[src/rtl/if_prefetch_queue_pkg.sv]
// if_prefetch_queue_pkg: shared types and constants for the instruction-fetch prefetch queue
// Contents: instruction width, PC increment, NOP encoding and the queue entry type.
package if_pkg;
    localparam int          INSTR_W   = 32;
    localparam logic [31:0] PC_STEP   = 32'd4;
    localparam logic [31:0] NOP_INSTR = 32'h0000_0000;
    typedef struct packed {
        logic [31:0]        pc;
        logic [INSTR_W-1:0] instr;
    } fetch_entry_t;
endpackage

[src/rtl/if_prefetch_queue_if.sv]
// if_prefetch_queue_if: handshake/bus bundle of the fetch front end
// master: the prefetch queue (drives imem address and out_* head signals, queue_count)
// slave : its environment (drives imem read data, redirect request and the ID stall)
interface if_prefetch_queue_if #(
    parameter int DEPTH  = 4,
    parameter int ADDR_W = 8
);
    import if_pkg::*;
    localparam int CW = $clog2(DEPTH) + 1;
    logic [ADDR_W-1:0]  imem_address;
    logic [INSTR_W-1:0] imem_instruction;
    logic               redirect_valid;
    logic [31:0]        redirect_pc;
    logic               stall;
    logic               out_valid;
    logic [INSTR_W-1:0] out_instruction;
    logic [31:0]        out_pc;
    logic [31:0]        out_pc_plus_4;
    logic [CW-1:0]      queue_count;
    modport master (
        output imem_address, out_valid, out_instruction, out_pc, out_pc_plus_4, queue_count,
        input  imem_instruction, redirect_valid, redirect_pc, stall
    );
    modport slave (
        input  imem_address, out_valid, out_instruction, out_pc, out_pc_plus_4, queue_count,
        output imem_instruction, redirect_valid, redirect_pc, stall
    );
endinterface

[src/rtl/if_prefetch_queue_entry_fifo.sv]
// if_entry_fifo: synchronous FIFO of fetch entries with single-cycle flush
// Ports: clk, reset (sync, active-low), push/pop/flush controls, wr_data in,
//        rd_data = head entry (valid only when count != 0), count = occupancy.
// The caller never pushes when full without a pop, nor pops when empty.
module if_entry_fifo
    import if_pkg::*;
#(
    parameter int DEPTH = 4
) (
    input  logic                   clk,
    input  logic                   reset,
    input  logic                   push,
    input  logic                   pop,
    input  logic                   flush,
    input  fetch_entry_t           wr_data,
    output fetch_entry_t           rd_data,
    output logic [$clog2(DEPTH):0] count
);
    localparam int AW = $clog2(DEPTH);
    fetch_entry_t  mem_q [DEPTH];
    fetch_entry_t  mem_d [DEPTH];
    logic [AW-1:0] head_q, head_d, tail_q, tail_d;
    logic [AW:0]   count_q, count_d;
    always_comb begin
        mem_d   = mem_q;
        head_d  = head_q;
        tail_d  = tail_q;
        count_d = count_q;
        if (flush) begin
            head_d  = '0;
            tail_d  = '0;
            count_d = '0;
        end else begin
            if (push) begin
                mem_d[tail_q] = wr_data;
                tail_d        = tail_q + 1'b1;
            end
            if (pop) head_d = head_q + 1'b1;
            count_d = count_q + (AW+1)'(push) - (AW+1)'(pop);
        end
    end
    // Storage is not reset: an empty count already hides stale entries.
    always_ff @(posedge clk) begin
        if (!reset) begin
            head_q  <= '0;
            tail_q  <= '0;
            count_q <= '0;
        end else begin
            head_q  <= head_d;
            tail_q  <= tail_d;
            count_q <= count_d;
        end
        mem_q <= mem_d;
    end
    assign rd_data = mem_q[head_q];
    assign count   = count_q;
endmodule

[src/rtl/if_prefetch_queue.sv]
// if_prefetch_queue: instruction-fetch front end with a small prefetch FIFO
// Ports: clk, reset (sync, active-low), bus (if_prefetch_queue_if.master):
//   imem_address/imem_instruction to instruction memory, redirect_valid/redirect_pc
//   from ID, stall from ID, out_* head entry (NOP-gated) and queue_count.
module if_prefetch_queue
    import if_pkg::*;
#(
    parameter int          DEPTH    = 4,
    parameter int          ADDR_W   = 8,
    parameter logic [31:0] RESET_PC = 32'h0000_0000
) (
    input  logic                 clk,
    input  logic                 reset,
    if_prefetch_queue_if.master  bus
);
    localparam int CW = $clog2(DEPTH) + 1;
    logic [31:0]   fetch_pc_q, fetch_pc_d;
    logic [CW-1:0] count;
    logic          valid, push, pop;
    fetch_entry_t  head;
    assign valid = count != '0;
    // Redirect overrides everything; a full queue may still accept when the head leaves.
    assign pop  = valid & ~bus.stall & ~bus.redirect_valid;
    assign push = ~bus.redirect_valid & ((count < CW'(DEPTH)) | pop);
    always_comb begin
        fetch_pc_d = bus.redirect_valid ? (bus.redirect_pc & ~32'h3) :
                     push               ? fetch_pc_q + PC_STEP      :
                                          fetch_pc_q;
    end
    always_ff @(posedge clk) begin
        if (!reset) fetch_pc_q <= RESET_PC;
        else        fetch_pc_q <= fetch_pc_d;
    end
    if_entry_fifo #(.DEPTH(DEPTH)) u_fifo (
        .clk     (clk),
        .reset   (reset),
        .push    (push),
        .pop     (pop),
        .flush   (bus.redirect_valid),
        .wr_data ('{pc: fetch_pc_q, instr: bus.imem_instruction}),
        .rd_data (head),
        .count   (count)
    );
    // Outputs depend only on registered queue state, never on stall or redirect.
    assign bus.imem_address    = fetch_pc_q[ADDR_W-1:0];
    assign bus.out_valid       = valid;
    assign bus.out_instruction = valid ? head.instr : NOP_INSTR;
    assign bus.out_pc          = valid ? head.pc : 32'h0;
    assign bus.out_pc_plus_4   = valid ? head.pc + PC_STEP : 32'h0;
    assign bus.queue_count     = count;
endmodule

[src/flat_wrapper.sv]
// flat-port wrapper written by rule: the top's interface ports become plain ports
module if_prefetch_queue_flat import if_pkg::*;
#(
    parameter int          DEPTH    = 4,
    parameter int          ADDR_W   = 8,
    parameter logic [31:0] RESET_PC = 32'h0000_0000
)
  (clk, reset, bus_imem_address, bus_out_valid, bus_out_instruction, bus_out_pc, bus_out_pc_plus_4, bus_queue_count, bus_imem_instruction, bus_redirect_valid, bus_redirect_pc, bus_stall);
  if_prefetch_queue_if #(.DEPTH(DEPTH), .ADDR_W(ADDR_W)) bus_i ();
  input  logic clk;
  input  logic reset;
  output wire logic [$bits(bus_i.imem_address)-1:0] bus_imem_address;
  output wire logic [$bits(bus_i.out_valid)-1:0] bus_out_valid;
  output wire logic [$bits(bus_i.out_instruction)-1:0] bus_out_instruction;
  output wire logic [$bits(bus_i.out_pc)-1:0] bus_out_pc;
  output wire logic [$bits(bus_i.out_pc_plus_4)-1:0] bus_out_pc_plus_4;
  output wire logic [$bits(bus_i.queue_count)-1:0] bus_queue_count;
  input wire logic [$bits(bus_i.imem_instruction)-1:0] bus_imem_instruction;
  input wire logic [$bits(bus_i.redirect_valid)-1:0] bus_redirect_valid;
  input wire logic [$bits(bus_i.redirect_pc)-1:0] bus_redirect_pc;
  input wire logic [$bits(bus_i.stall)-1:0] bus_stall;
  assign bus_imem_address = bus_i.imem_address;
  assign bus_out_valid = bus_i.out_valid;
  assign bus_out_instruction = bus_i.out_instruction;
  assign bus_out_pc = bus_i.out_pc;
  assign bus_out_pc_plus_4 = bus_i.out_pc_plus_4;
  assign bus_queue_count = bus_i.queue_count;
  assign bus_i.imem_instruction = bus_imem_instruction;
  assign bus_i.redirect_valid = bus_redirect_valid;
  assign bus_i.redirect_pc = bus_redirect_pc;
  assign bus_i.stall = bus_stall;
  if_prefetch_queue #(.DEPTH(DEPTH), .ADDR_W(ADDR_W), .RESET_PC(RESET_PC)) u_core (.clk(clk), .reset(reset), .bus(bus_i));
endmodule
[config.mk]
export PLATFORM = asap7
export DESIGN_NAME = if_prefetch_queue_flat
export DESIGN_NICKNAME = d
export VERILOG_FILES = /design/src/rtl/if_prefetch_queue_pkg.sv /design/src/rtl/if_prefetch_queue_if.sv /design/src/rtl/if_prefetch_queue_entry_fifo.sv /design/src/rtl/if_prefetch_queue.sv /design/src/flat_wrapper.sv
export SDC_FILE = /design/constraint.sdc
export NUM_CORES = 1
export LEC_CHECK = 0
export BUFFER_PORTS_ARGS = -buffer_cell BUFx2_ASAP7_75t_R
export CORE_ASPECT_RATIO = 1.75
export CORE_MARGIN = 1
export CORE_UTILIZATION = 60
export CORNER = BC
export DETAILED_ROUTE_END_ITERATION = 16
export PLACE_DENSITY = 0.93
export SETUP_SLACK_MARGIN = 10.0
export SLEW_MARGIN = 30
export SYNTH_ARGS = -nofsm -noshare
export SYNTH_HDL_FRONTEND = slang
export SYNTH_HIERARCHICAL = 1
export SYNTH_MINIMUM_KEEP_SIZE = 0
export SYNTH_SLANG_ARGS = --single-unit
[constraint.sdc]
# times in ps, capacitances in fF
create_clock -name clk -period 435 [get_ports clk]
set_input_delay 21.75 -clock clk [delete_from_list [all_inputs] [get_ports clk]]
set_output_delay 21.75 -clock clk [all_outputs]
set_load 5 [all_outputs]
After elaboration in Yosys (flattened, before gate mapping)

Index checks and enable logic that the tools add are counted.
Widths: inputs -> output; s select.

Reductions and logical operators: 5
Bitwise operators: 9
Mux-type cells: 11
$lt $le $gt $ge: 4
$add $sub $neg: 6

Operator list:

| operator              | number |
|---|---|
| $bwmux 256            | 1 |
| $mux 64               | 3 |
| $mux 32               | 5 |
| $bmux 64 s2           | 1 |
| $demux 64 s2          | 1 |
| $add 32x3->32 const B | 2 |
| $ge 3x3->1 const B    | 2 |
| $not 2->3             | 2 |
| $add 2x1->2 const B   | 2 |
| $add 3x1->3           | 1 |
| $and 1x1->1           | 3 |
| $lt 3x1->1 const B    | 1 |
| $lt 3x3->1 const B    | 1 |
| $not 1->1             | 3 |
| $reduce_bool 3->1     | 1 |
| $sub 3x1->3           | 1 |
| $reduce_and 2->1      | 1 |
| $reduce_bool 2->1     | 1 |
| $reduce_or 2->1       | 1 |
| $logic_and 1x1->1     | 1 |
| $or 1x1->1            | 1 |

Register bits after elaboration: 295
Logic and storage cells: 48
Output and inout port bits: 108
Bits of input ports: 68

Depth between registers and ports, before layout

Gate-level depths: netlist of run 1.

Depth after elaboration: 7
Mapped depth: 12
Mapped depth without buffers: 10

Hierarchy

The synthesis of run 1 kept the hierarchy.

Modules (own cells, without submodules):

| module            | instances | seq. area each (um^2) | area each (um^2) | cells each |
|---|---|---|---|---|
| if_entry_fifo     | 1         | 76.691                | 194.599          | 1,567 |
| if_prefetch_queue | 1         | 8.748                 | 47.181           | 427 |

Least setup slack after synthesis of run 1

OpenSTA, ideal clock, no wires.

Path kind: reg2out
From: register u_core.u_fifo.head_q[0]
To: output port bus_out_pc_plus_4[23]
Data required time: 413.2 ps
Stages on the path, launching flop included: 13
Buffers on the path: 4
Arrival time: 306.0 ps
Path slack: 107.2 ps
Cell sequence: DFFHQNx1 BUFx3 BUFx6f BUFx3 NOR2x1 AO21x1 AO21x1 AND5x1 BUFx2 AND5x1 AND5x1 XOR2x2 AND2x2

RTL lines:

| element                | line                               | source |
|---|---|---|
| start, declared        | if_prefetch_queue_entry_fifo.sv:22 | `logic [AW-1:0] head_q, head_d, tail_q, tail_d;` |
| start signal, assigned | if_prefetch_queue_entry_fifo.sv:45 | `head_q <= '0;` |
| start signal, assigned | if_prefetch_queue_entry_fifo.sv:49 | `head_q <= head_d;` |
| end, declared          | flat_wrapper.sv:16                 | `output wire logic [$bits(bus_i.out_pc_plus_4)-1:0] bus_out_pc_plus_4;` |

==> results.toml, run 1 <==
[floorplanning]
die_area_um2 = 490.4
io_pins = 176
num_rows = 98
die_h_um = 28.56
start_util = 0.6043
die_x_um = 17.17
core_um2 = 400.1

[pwr]
p_per_area_nw_per_um2 = 10030
leakagePower_uw = 0.1676
irDropWorstVdd_uv = 5991
power_uw = 2589

[timing]
fin_crit_sh = 0.9617
clock-skew-final_ps = 5.493
worst_pin_slew_ps = 257.9
drv_slew = 0
hold_viol = 0
rsz0062_at_grt = "no"
relSlewSlack = 0.1940
setup_violations = 0
hold_ws_ps = 1.211
tns_ps = 0
period_minus_slack_ps = 418.3
fmax_mhz = 2391

[run_status]
status = "finished, final reports clean"

[yosys]
syn_area_um2 = 241.8
async_flop_share = 0
yosysWarnings = 34
syn_area_per_cell_um2 = 0.1213
ys_seq_elements = 293
ys_types = 41
synth.area.top_cells = "DFFHQNx1 35%, AND5x1 9.7%, AO21x2 7.5%"
synthFlopType = "DFFHQNx1"
synth_top_area_cell = "DFFHQNx1"
seq_area_frac_synth = 0.3534
postSynthCellCount = 1994
synth_top_area_frac = 0.3534

[clock_network]
path_clk_slew_ps = 18
cts.sinks = 293
clockRootBuffer = "BUFx8"
clk_path_buf_depth = 3
tritoncts = "done"
h-tree-depth = 1
clock_latency_ps = 63
cts_buffers = 15

[setup_path]
start_kind = "flip-flop"
r2r-end = "u_core/u_fifo/mem_q[168]"
ff2ff_setup_slack_ps = 81
path_class = "flip-flop to primary output"
cp.arrival_ps = 397
reg2regPathDepth = 7
reg2reg_from = "u_core/u_fifo/count[2]"
cp-end-kind = "primary output"
path_max_fanout = 47
required_ps = 413

[global_routing]
grt_pass1_wl_mm = 8.915
overflow = 0
grt_max_degree = 197
track_usage = 0.1341
grt_pass1_vias = 17870

[cells_and_area]
finalNonFillerCells = 2316
layout.nets = 2181
area_growth_pct = 6.778
seq_area_um2 = 85.54
nFillCells = 1889
multi_input_area_um2 = 123.3
layout-drive-gt1-share = 0.3976
diodes = 0

[detailed_routing]
ant_nets = 0
wl_mm = 5.773
drc_errors = 0
viasPerCell = 8.441
wl_per_cell_um = 2.493
drtIter0Drc = 673
dr.pass1.iters = 6
vias = 19550

[hold_path]
min-delay-start = "bus_imem_instruction[28]"
whs_path_depth = 4
hold-path-endpoint = "u_core/u_fifo/mem_q[92]"
hp-class = "input pin to flip-flop"

[place]
portBuffers = 171
gp_congestion = 0.5616
dp.cells = 2181
hpwl_mm = 3.446

[job]
drv_cap = 0
-- how the worst max path moves through the flow --
stage                            start                    end  slack, ps  depth (start not counted)
2_1_floorplan  u_core/u_fifo/head_q[0]  bus_out_pc_plus_4[23]        107                         12
3_3_place_gp   u_core/u_fifo/head_q[0]  bus_out_pc_plus_4[30]         64                         10
3_5_place_dp   u_core/u_fifo/head_q[0]  bus_out_pc_plus_4[28]         61                         10
4_1_cts        u_core/u_fifo/head_q[0]  bus_out_pc_plus_4[28]         11                         10
5_1_grt        u_core/u_fifo/head_q[0]  bus_out_pc_plus_4[23]         10                         11
6_report       u_core/u_fifo/head_q[0]  bus_out_pc_plus_4[31]         17                         11
-- kinds of logic after synthesis --
| family | count (synthesis) | synth area share |
|---|---|---|
| compound gates | 510 | 0.2153 |
| xor+xnor | 41 | 0.02720 |
| fa+ha+maj | 1 | 0.0008442 |
| buf+inv | 519 | 0.1398 |
| flops | 293 | 0.3534 |
| other cells | 1 | 0.0001809 |
| simple gates | 629 | 0.2633 |
-- where the power goes --
part,internal [µW],switching [µW]
registers,1210,77.7
logic,290,312
clock network,340,354
-- metrics by stage --
stage	util	worst slack [ps]	area [µm²]
2_1_floorplan	-	107.2	242.2
3_3_place_gp	0.6083	63.67	243.4
3_5_place_dp	0.6083	61.00	243.4
4_1_cts	0.6414	11.01	256.6
5_1_grt	0.6453	9.605	258.2
6_report	0.6453	16.68	258.2
-- metal layers --
| metal | routed length, µm | up-vias | track usage |
|---|---|---|---|
| M7 | 0 | - | 0 |
| M4 | 778 | 160 | 0.02629 |
| M3 | 3004 | 1968 | 0.2905 |
| M1 | - | 7239 | - |
| M5 | 144 | 2 | 0.02624 |
| M2 | 1845 | 10180 | 0.3047 |
| M6 | 0 | 0 | 0 |
-- synth_stat cells, types with 2 or more instances --
| master | instances |
|---|---|
| AOI21x1 | 4 |
| OAI21x1 | 11 |
| NOR2x1 | 85 |
| AND2x2 | 110 |
| INVx1 | 295 |
| OR5x1 | 70 |
| OR2x2 | 4 |
| AND5x1 | 202 |
| BUFx4f | 3 |
| NAND2x1 | 81 |
| BUFx6f | 9 |
| DFFHQNx1 | 293 |
| XNOR2x2 | 21 |
| AO22x1 | 10 |
| OR4x1 | 14 |
| BUFx2 | 163 |
| BUFx12f | 18 |
| BUFx3 | 27 |
| OR4x2 | 2 |
| OA21x2 | 73 |
| AO21x1 | 145 |
| OA211x2 | 69 |
| OR2x4 | 2 |
| XOR2x2 | 20 |
| OR3x1 | 17 |
| OR3x2 | 4 |
| AO32x1 | 17 |
| AND3x1 | 24 |
| AND4x1 | 11 |
| AO21x2 | 177 |
| INVx2 | 2 |
| OR3x4 | 2 |
-- sequential cells by signal (all words and copies together) (netlist names) --
name                  flops
u_core/fetch_pc_q        30
u_core/u_fifo/tail_q      2
u_core/u_fifo/head_q      2
u_core/u_fifo/count       3
u_core/u_fifo/mem_q     256
-- layout make-up --
class | count | area share
Multi-Input combinational cell | 1181 | 0.4777
Sequential cell | 293 | 0.3313
Clock inverter | 2 | 0.001129
Timing Repair Buffer | 312 | 0.09426
Tie cell | 10 | 0.001694
Tap cell | 196 | 0.02214
Clock buffer | 23 | 0.02061
Inverter | 299 | 0.05111
-- cells in the final DEF (no fill, tap or decap), drive strengths merged, types with 16 or more instances in the layout --
cell and n:
BUF 335, OR4 16, DFFHQN 293, NAND2 81, OA21 73, AO21 322, NOR2 85, OA211 69
AND3 24, OR3 23, AO32 17, AND5 202, XNOR2 21, AND2 110, INV 301, OR5 70
XOR2 20
-- worst max-delay path, stage by stage (launching register included) --
cell and delay, ps:
DFFHQNx3 60, BUFx3 22, BUFx6f 20, NAND2x1 22, OA211x2 22, AO21x1 22
AND3x1 27, AND4x1 23, AND3x1 26, XOR2x2 28, AND2x2 14, BUFx2 19
-- repair_timing --
| action | 4_1_cts | 5_1_grt |
|---|---|---|
| hold endpoints to repair | 157 | 4 |
| resized for setup | 1 | 10 |
| hold buffers | 98 | 4 |
| setup endpoints to repair | 12 | 11 |
| setup buffers | 5 | 2 |
No activity file was read; power rests on OpenSTA's default activity.
==> inputs of run 2 (changes only) <==
Settings changed: CORE_UTILIZATION 60 to 55, PLACE_DENSITY 0.93 to 0.9.
Clock period 435 ps to 370 ps, I/O delays scaled along.
==> run 2 against run 1 <==
  * The flow now finishes with violations (negative setup slack)
  * Largest cell class unchanged
  * Clock power grew 34%
  * First-iteration DRC count shrank 8.8%
  * Critical endpoint is now bus_out_pc_plus_4[28]
  * Via count grew 4.2%
==> results.toml, run 2 (synthesized netlist as in run 1, its figures left out) <==
[timing]
setup_violations = 16
rsz0062_at_grt = "yes"
clock-skew-final_ps = 8.848
worst_pin_slew_ps = 274.2
drv_slew = 0
layout_setup_ws_ps = -22.90
fin_crit_sh = 1.062
fmax_mhz = 2545
period_minus_slack_ps = 392.9
relSlewSlack = 0.1430
hold_viol = 0

[floorplanning]
die_x_um = 17.85
die_area_um2 = 530.8
core_um2 = 435.7
num_rows = 102
die_h_um = 29.74
io_pins = 176
start_util = 0.5549

[clock_network]
clock_latency_ps = 67
path_clk_slew_ps = 16
cts.sinks = 293
tritoncts = "done"
h-tree-depth = 1
clk_path_buf_depth = 3
clockRootBuffer = "BUFx8"
cts_buffers = 15

[place]
gp_congestion = 0.5637
hpwl_mm = 3.549
portBuffers = 171
dp.cells = 2204

[detailed_routing]
wl_per_cell_um = 2.598
vias = 20380
top_layer_used = "M5"
drc_errors = 0
viasPerCell = 8.375
drtIter0Drc = 614
wl_m3_mm = 3.350
wl_mm = 6.320
routedLengthm2_mm = 1.945
ant_nets = 0
wl_m4_um = 861
dr.pass1.iters = 5

[cells_and_area]
diodes = 0
seq_area_um2 = 85.54
finalNonFillerCells = 2433
multi_input_area_um2 = 125.0
top_register = "u_core/u_fifo/mem_q"
layout-drive-gt1-share = 0.4401
layout.nets = 2290
mostFrequentLayoutCell = "BUFx2"
final_core_util = 0.6254
layout_common_cells = "323 x BUFx2, 294 x INVx1, 289 x DFFHQNx1, 195 x AO21x2, 194 x AND5x1"
largest_reg_flops = 256
nFillCells = 1800
area_growth_pct = 12.71

[setup_path]
required_ps = 352
reg2regPathDepth = 10
path_class = "flip-flop to primary output"
path_max_fanout = 7
start_kind = "flip-flop"
cp.arrival_ps = 374
cp-end-kind = "primary output"

[hold_path]
whs_path_depth = 4
hp-class = "input pin to flip-flop"

[pwr]
seq_power_share = 0.472
leakagePower_uw = 0.1832
p_sw_frac = 0.2826
irDropWorstVdd_uv = 9250
p_sw_uw = 909.4
p_int_uw = 2309
p_per_area_nw_per_um2 = 11810
combPwrFrac = 0.238
clock_power_share = 0.290

[run_status]
violations = "negative setup slack"
status = "finished with violations"

[global_routing]
grt_pass1_vias = 18570
overflow = 0
grt_max_degree = 164
track_usage = 0.1334
grt_pass1_wl_mm = 9.460

[job]
drv_cap = 0
[run 2: final timing paths]
check                                 from                  endpoint  slack (ps)
setup / recovery   u_core/u_fifo/head_q[0]     bus_out_pc_plus_4[28]         -23
hold / removal    bus_imem_instruction[30]   u_core/u_fifo/mem_q[30]           2
setup reg to reg    u_core/u_fifo/count[1]    u_core/u_fifo/count[2]          79
hold reg to reg   u_core/u_fifo/mem_q[226]  u_core/u_fifo/mem_q[226]          36
[run 2: layout make-up]
| class | instances | share of cell area |
|---|---|---|
| clock inverter | 1 | 0.0005350 |
| sequential | 293 | 0.3139 |
| multi-input combinational | 1181 | 0.4588 |
| clock buffer | 24 | 0.02413 |
| tap | 204 | 0.02183 |
| timing repair buffer | 421 | 0.1308 |
| inverter | 299 | 0.04842 |
| tie | 10 | 0.001605 |
[run 2: power groups by stage]
stage	logic, µW	registers (µW)	clock network [µW]
2_1_floorplan	600	1550	0
3_3_place_gp	670	1560	0
3_5_place_dp	678	1560	0
4_1_cts	748	1520	924
5_1_grt	789	1520	954
6_report	767	1520	933
[run 2: what timing repair did]
action,4_1_cts,5_1_grt
resized for setup,107,15
gates cloned,7,1
endpoints found under the hold margin,160,4
endpoints found under the setup margin,22,25
pin swaps,23,7
setup buffers,25,2
hold buffers,167,3
[run 2: per-layer routing]
| layer | GRT usage | vias up |
|---|---|---|
| M4 | 0.02867 | 199 |
| M7 | 0 | - |
| M5 | 0.02409 | 0 |
| M2 | 0.2874 | 10660 |
| M3 | 0.3017 | 2063 |
| M1 | - | 7457 |
| M6 | 0 | 0 |
[run 2: per-stage QoR]
| stage | hold WS (ps) | area (µm²) | power, µW | setup WS, ps | setup TNS [ps] |
|---|---|---|---|---|---|
| 6_report | 1.598 | 272.5 | 3218 | -22.90 | -249.7 |
| 5_1_grt | 0.5198 | 272.5 | 3267 | -31.28 | -395.0 |
| 4_1_cts | 0.1836 | 271.4 | 3191 | -12.06 | -114.8 |
| 3_5_place_dp | 33.52 | 245.3 | 2237 | 18.52 | 0 |
| 3_3_place_gp | 33.37 | 245.3 | 2225 | 19.54 | 0 |
| 2_1_floorplan | 18.51 | 242.2 | 2145 | 45.48 | 0 |
[run 2: critical path, cell delays in order, from the launching register on]
cell      delay (ps)
DFFHQNx3          51
BUFx6f            20
BUFx12f           17
BUFx6f            15
NOR2x2             6
AO21x1            12
AO21x2            20
AND5x2            36
AND5x2            40
AND5x2            30
XOR2x2            26
AND2x4            14
BUFx6f            13
==> inputs of run 3 (changes only) <==
Settings changed: ABC_AREA set to 1.
==> run 3 against run 2 <==
  * The flow now finishes without violations
  * Cell area grew 16%
  * Routed wire length shrank 4.0%
  * Sequential cell count is the same
==> results.toml, run 3 <==
[yosys]
yosysWarnings = 34
syn_area_um2 = 276.7
synth.area.top_cells = "DFFHQNx1 31%, OAI21x1 14%, AOI21x1 7.1%"
synth_most_common_cell = "OAI21x1"
seq_area_frac_synth = 0.3088
synth_top_area_cell = "DFFHQNx1"
synthFlopType = "DFFHQNx1"
ys_types = 34
async_flop_share = 0
synth_top_area_frac = 0.3088
synth_common_cells = "334 x OAI21x1, 321 x INVx1, 293 x DFFHQNx1, 215 x NOR2x1, 169 x AOI21x1"
postSynthCellCount = 2223
syn_area_per_cell_um2 = 0.1245
ys_seq_elements = 293

[detailed_routing]
vias = 20040
top_layer_used = "M5"
viasPerCell = 7.169
dr.pass1.iters = 5
ant_nets = 0
wl_per_cell_um = 2.171
drc_errors = 0
wl_m3_mm = 3.333
routedLengthm2_mm = 2.026
wl_m4_um = 600
wl_mm = 6.068
drtIter0Drc = 429

[place]
hpwl_mm = 4.099
pre_cts_ws_ps = 43.80
portBuffers = 171
gp_congestion = 0.5994

[clock_network]
clock_latency_ps = 65
tritoncts = "done"
clk_path_buf_depth = 3
clockRootBuffer = "BUFx8"
h-tree-depth = 1
path_clk_slew_ps = 16
cts.sinks = 293
cts_buffers = 15

[global_routing]
track_usage = 0.1205
overflow = 0
grt_max_degree = 69
grt_pass1_wl_mm = 9.521
grt_pass1_vias = 19370

[cells_and_area]
top_register = "u_core/u_fifo/mem_q"
diodes = 0
nFillCells = 2180
layout-drive-gt1-share = 0.3112
area_growth_pct = 14.43
final_core_util = 0.6365
layout_common_cells = "375 x BUFx2, 334 x OAI21x1, 316 x INVx1, 292 x DFFHQNx1, 203 x NOR2x1"
mostFrequentLayoutCell = "BUFx2"
layout.nets = 2640
largest_reg_flops = 256

[floorplanning]
die_x_um = 18.95
core_um2 = 497.4
die_area_um2 = 600.3
num_rows = 109
start_util = 0.5562
die_h_um = 31.67
io_pins = 176

[timing]
relSlewSlack = 0.3364
setup_violations = 0
drv_slew = 0
rsz0062_at_grt = "yes"
hold_viol = 0
period_minus_slack_ps = 364.6
worst_pin_slew_ps = 212.4
layout_setup_ws_ps = 5.359
fin_crit_sh = 0.9855
clock-skew-final_ps = 5.922
fmax_mhz = 2742

[setup_path]
cp_slowest_cell = "DFFHQNx3"
slowest_delay_ps = 62
crit_buf_inv = 3
reg2regPathDepth = 8
worst_path_most_repeated_cell = "NOR2x1"
ff2ff_setup_slack_ps = 56
cp-end-kind = "primary output"
r2r-end = "u_core/u_fifo/mem_q[182]"
start_kind = "flip-flop"
worstPathCellList = "BUFx6f -> BUFx12f -> NOR2x1 -> AOI211x1 -> NOR2x2 -> AND4x1 -> NAND2x1 -> NOR2x1 -> AO21x1 -> AOI21x1 -> BUFx3"
path_max_fanout = 22
path_class = "flip-flop to primary output"
reg2reg_from = "u_core/u_fifo/count[2]"
required_ps = 352
cp.arrival_ps = 346
cp_top_family = "simple AND/OR/NAND/NOR gates"

[pwr]
p_sw_frac = 0.3461
clock_power_share = 0.229
p_per_area_nw_per_um2 = 11290
p_int_uw = 2337
p_sw_uw = 1237
seq_power_share = 0.435
combPwrFrac = 0.336
irDropWorstVdd_uv = 4760
leakagePower_uw = 0.1888

[job]
drv_cap = 0

[hold_path]
whs_path_depth = 5
hp-class = "input pin to flip-flop"
min-delay-start = "bus_imem_instruction[21]"
hold-path-endpoint = "u_core/u_fifo/mem_q[149]"

[run_status]
status = "finished, final reports clean"
-- run 3: changes by cell type after synthesis, sizes merged, moves of 70 or more --
cell,change
NAND3,+78
NAND2,+72
OAI21,+323
AO21,-235
OR5,-70
AND5,-202
AOI21,+165
NOR2,+255
-- run 3: logic make-up (layout without fill, tap and decap cells) --
kind of cell / count (synthesis) / count (layout) / share of synthesized area
adder cells (fa/ha/maj): 1 / 1 / 0.0007378
other: 1 / 8 / 0.0001581
buffers and inverters: 493 / 840 / 0.1019
AND/OR/NAND/NOR: 724 / 724 / 0.2804
XOR/XNOR: 15 / 15 / 0.008695
AO/OA/AOI/OAI: 696 / 696 / 0.2994
flip-flops: 293 / 293 / 0.3088
-- run 3: repair_timing --
item | 4_1_cts | 5_1_grt
endpoints found under the setup margin | 26 | 22
setup buffers | 33 | 21
pin swaps | 14 | 30
cloned | 2 | 0
hold buffers | 217 | 2
hold endpoints to repair | 162 | 2
gates resized for setup | 25 | 36
-- run 3: how the worst max path moves through the flow --
stage,start,to,depth (start not counted)
after floorplan,u_core/u_fifo/head_q[0],bus_out_pc_plus_4[15],13
after global placement,u_core/u_fifo/head_q[0],bus_out_pc_plus_4[21],12
after detailed placement,u_core/u_fifo/head_q[0],bus_out_pc_plus_4[28],13
after CTS,u_core/u_fifo/head_q[1],bus_out_pc_plus_4[15],12
after global routing,u_core/u_fifo/head_q[1],bus_out_pc_plus_4[15],13
final,u_core/u_fifo/head_q[1],bus_out_pc_plus_4[31],11
-- run 3: worst reg2reg max path: stages, from the launching register on --
cell and delay, ps:
DFFHQNx1 46, INVx1 20, OA21x2 28, NOR2x2 11, BUFx3 37, NAND2x2 53, OR2x2 30, BUFx3 48
OAI21x1 36
-- run 3: per-stage QoR --
step	hold WS (ps)	power (µW)	setup TNS, ps	instance area (µm²)	cells
CTS	0.1395	3540	0	313.3	2772
finish	2.456	3575	0	316.6	2795
floorplan	18.51	2520	0	277.0	2230
global route	0.3248	3658	-4.654	316.6	2795
detailed placement	34.73	2676	0	287.6	2497
global placement	34.58	2652	0	287.6	2497
-- run 3: routing by layer --
metal  up-vias  global-route usage
M1        7811                   -
M2       10920              0.2583
M3        1214              0.2784
M4          94             0.02197
M5           0             0.01788
M6           0                   0
M7           -                   0
-- run 3: area by class of cell --
class,count,area [µm²],area share
Inverter,325,14.39,0.04545
Multi-Input combinational cell,1436,164.4,0.5193
Sequential cell,293,85.47,0.2700
Tie cell,8,0.3499,0.001105
Tap cell,218,6.357,0.02008
Clock inverter,2,0.2041,0.0006447
Clock buffer,21,5.380,0.01699
Timing Repair Buffer,492,40.04,0.1265
-- run 3: power by group through the flow --
| stage | Sequential, µW | Combinational [µW] | Clock, µW |
|---|---|---|---|
| global route | 1560 | 1250 | 849 |
| finish | 1560 | 1200 | 819 |
| CTS | 1560 | 1160 | 819 |
| global placement | 1590 | 1060 | 0 |
| detailed placement | 1600 | 1080 | 0 |
| floorplan | 1590 | 933 | 0 |
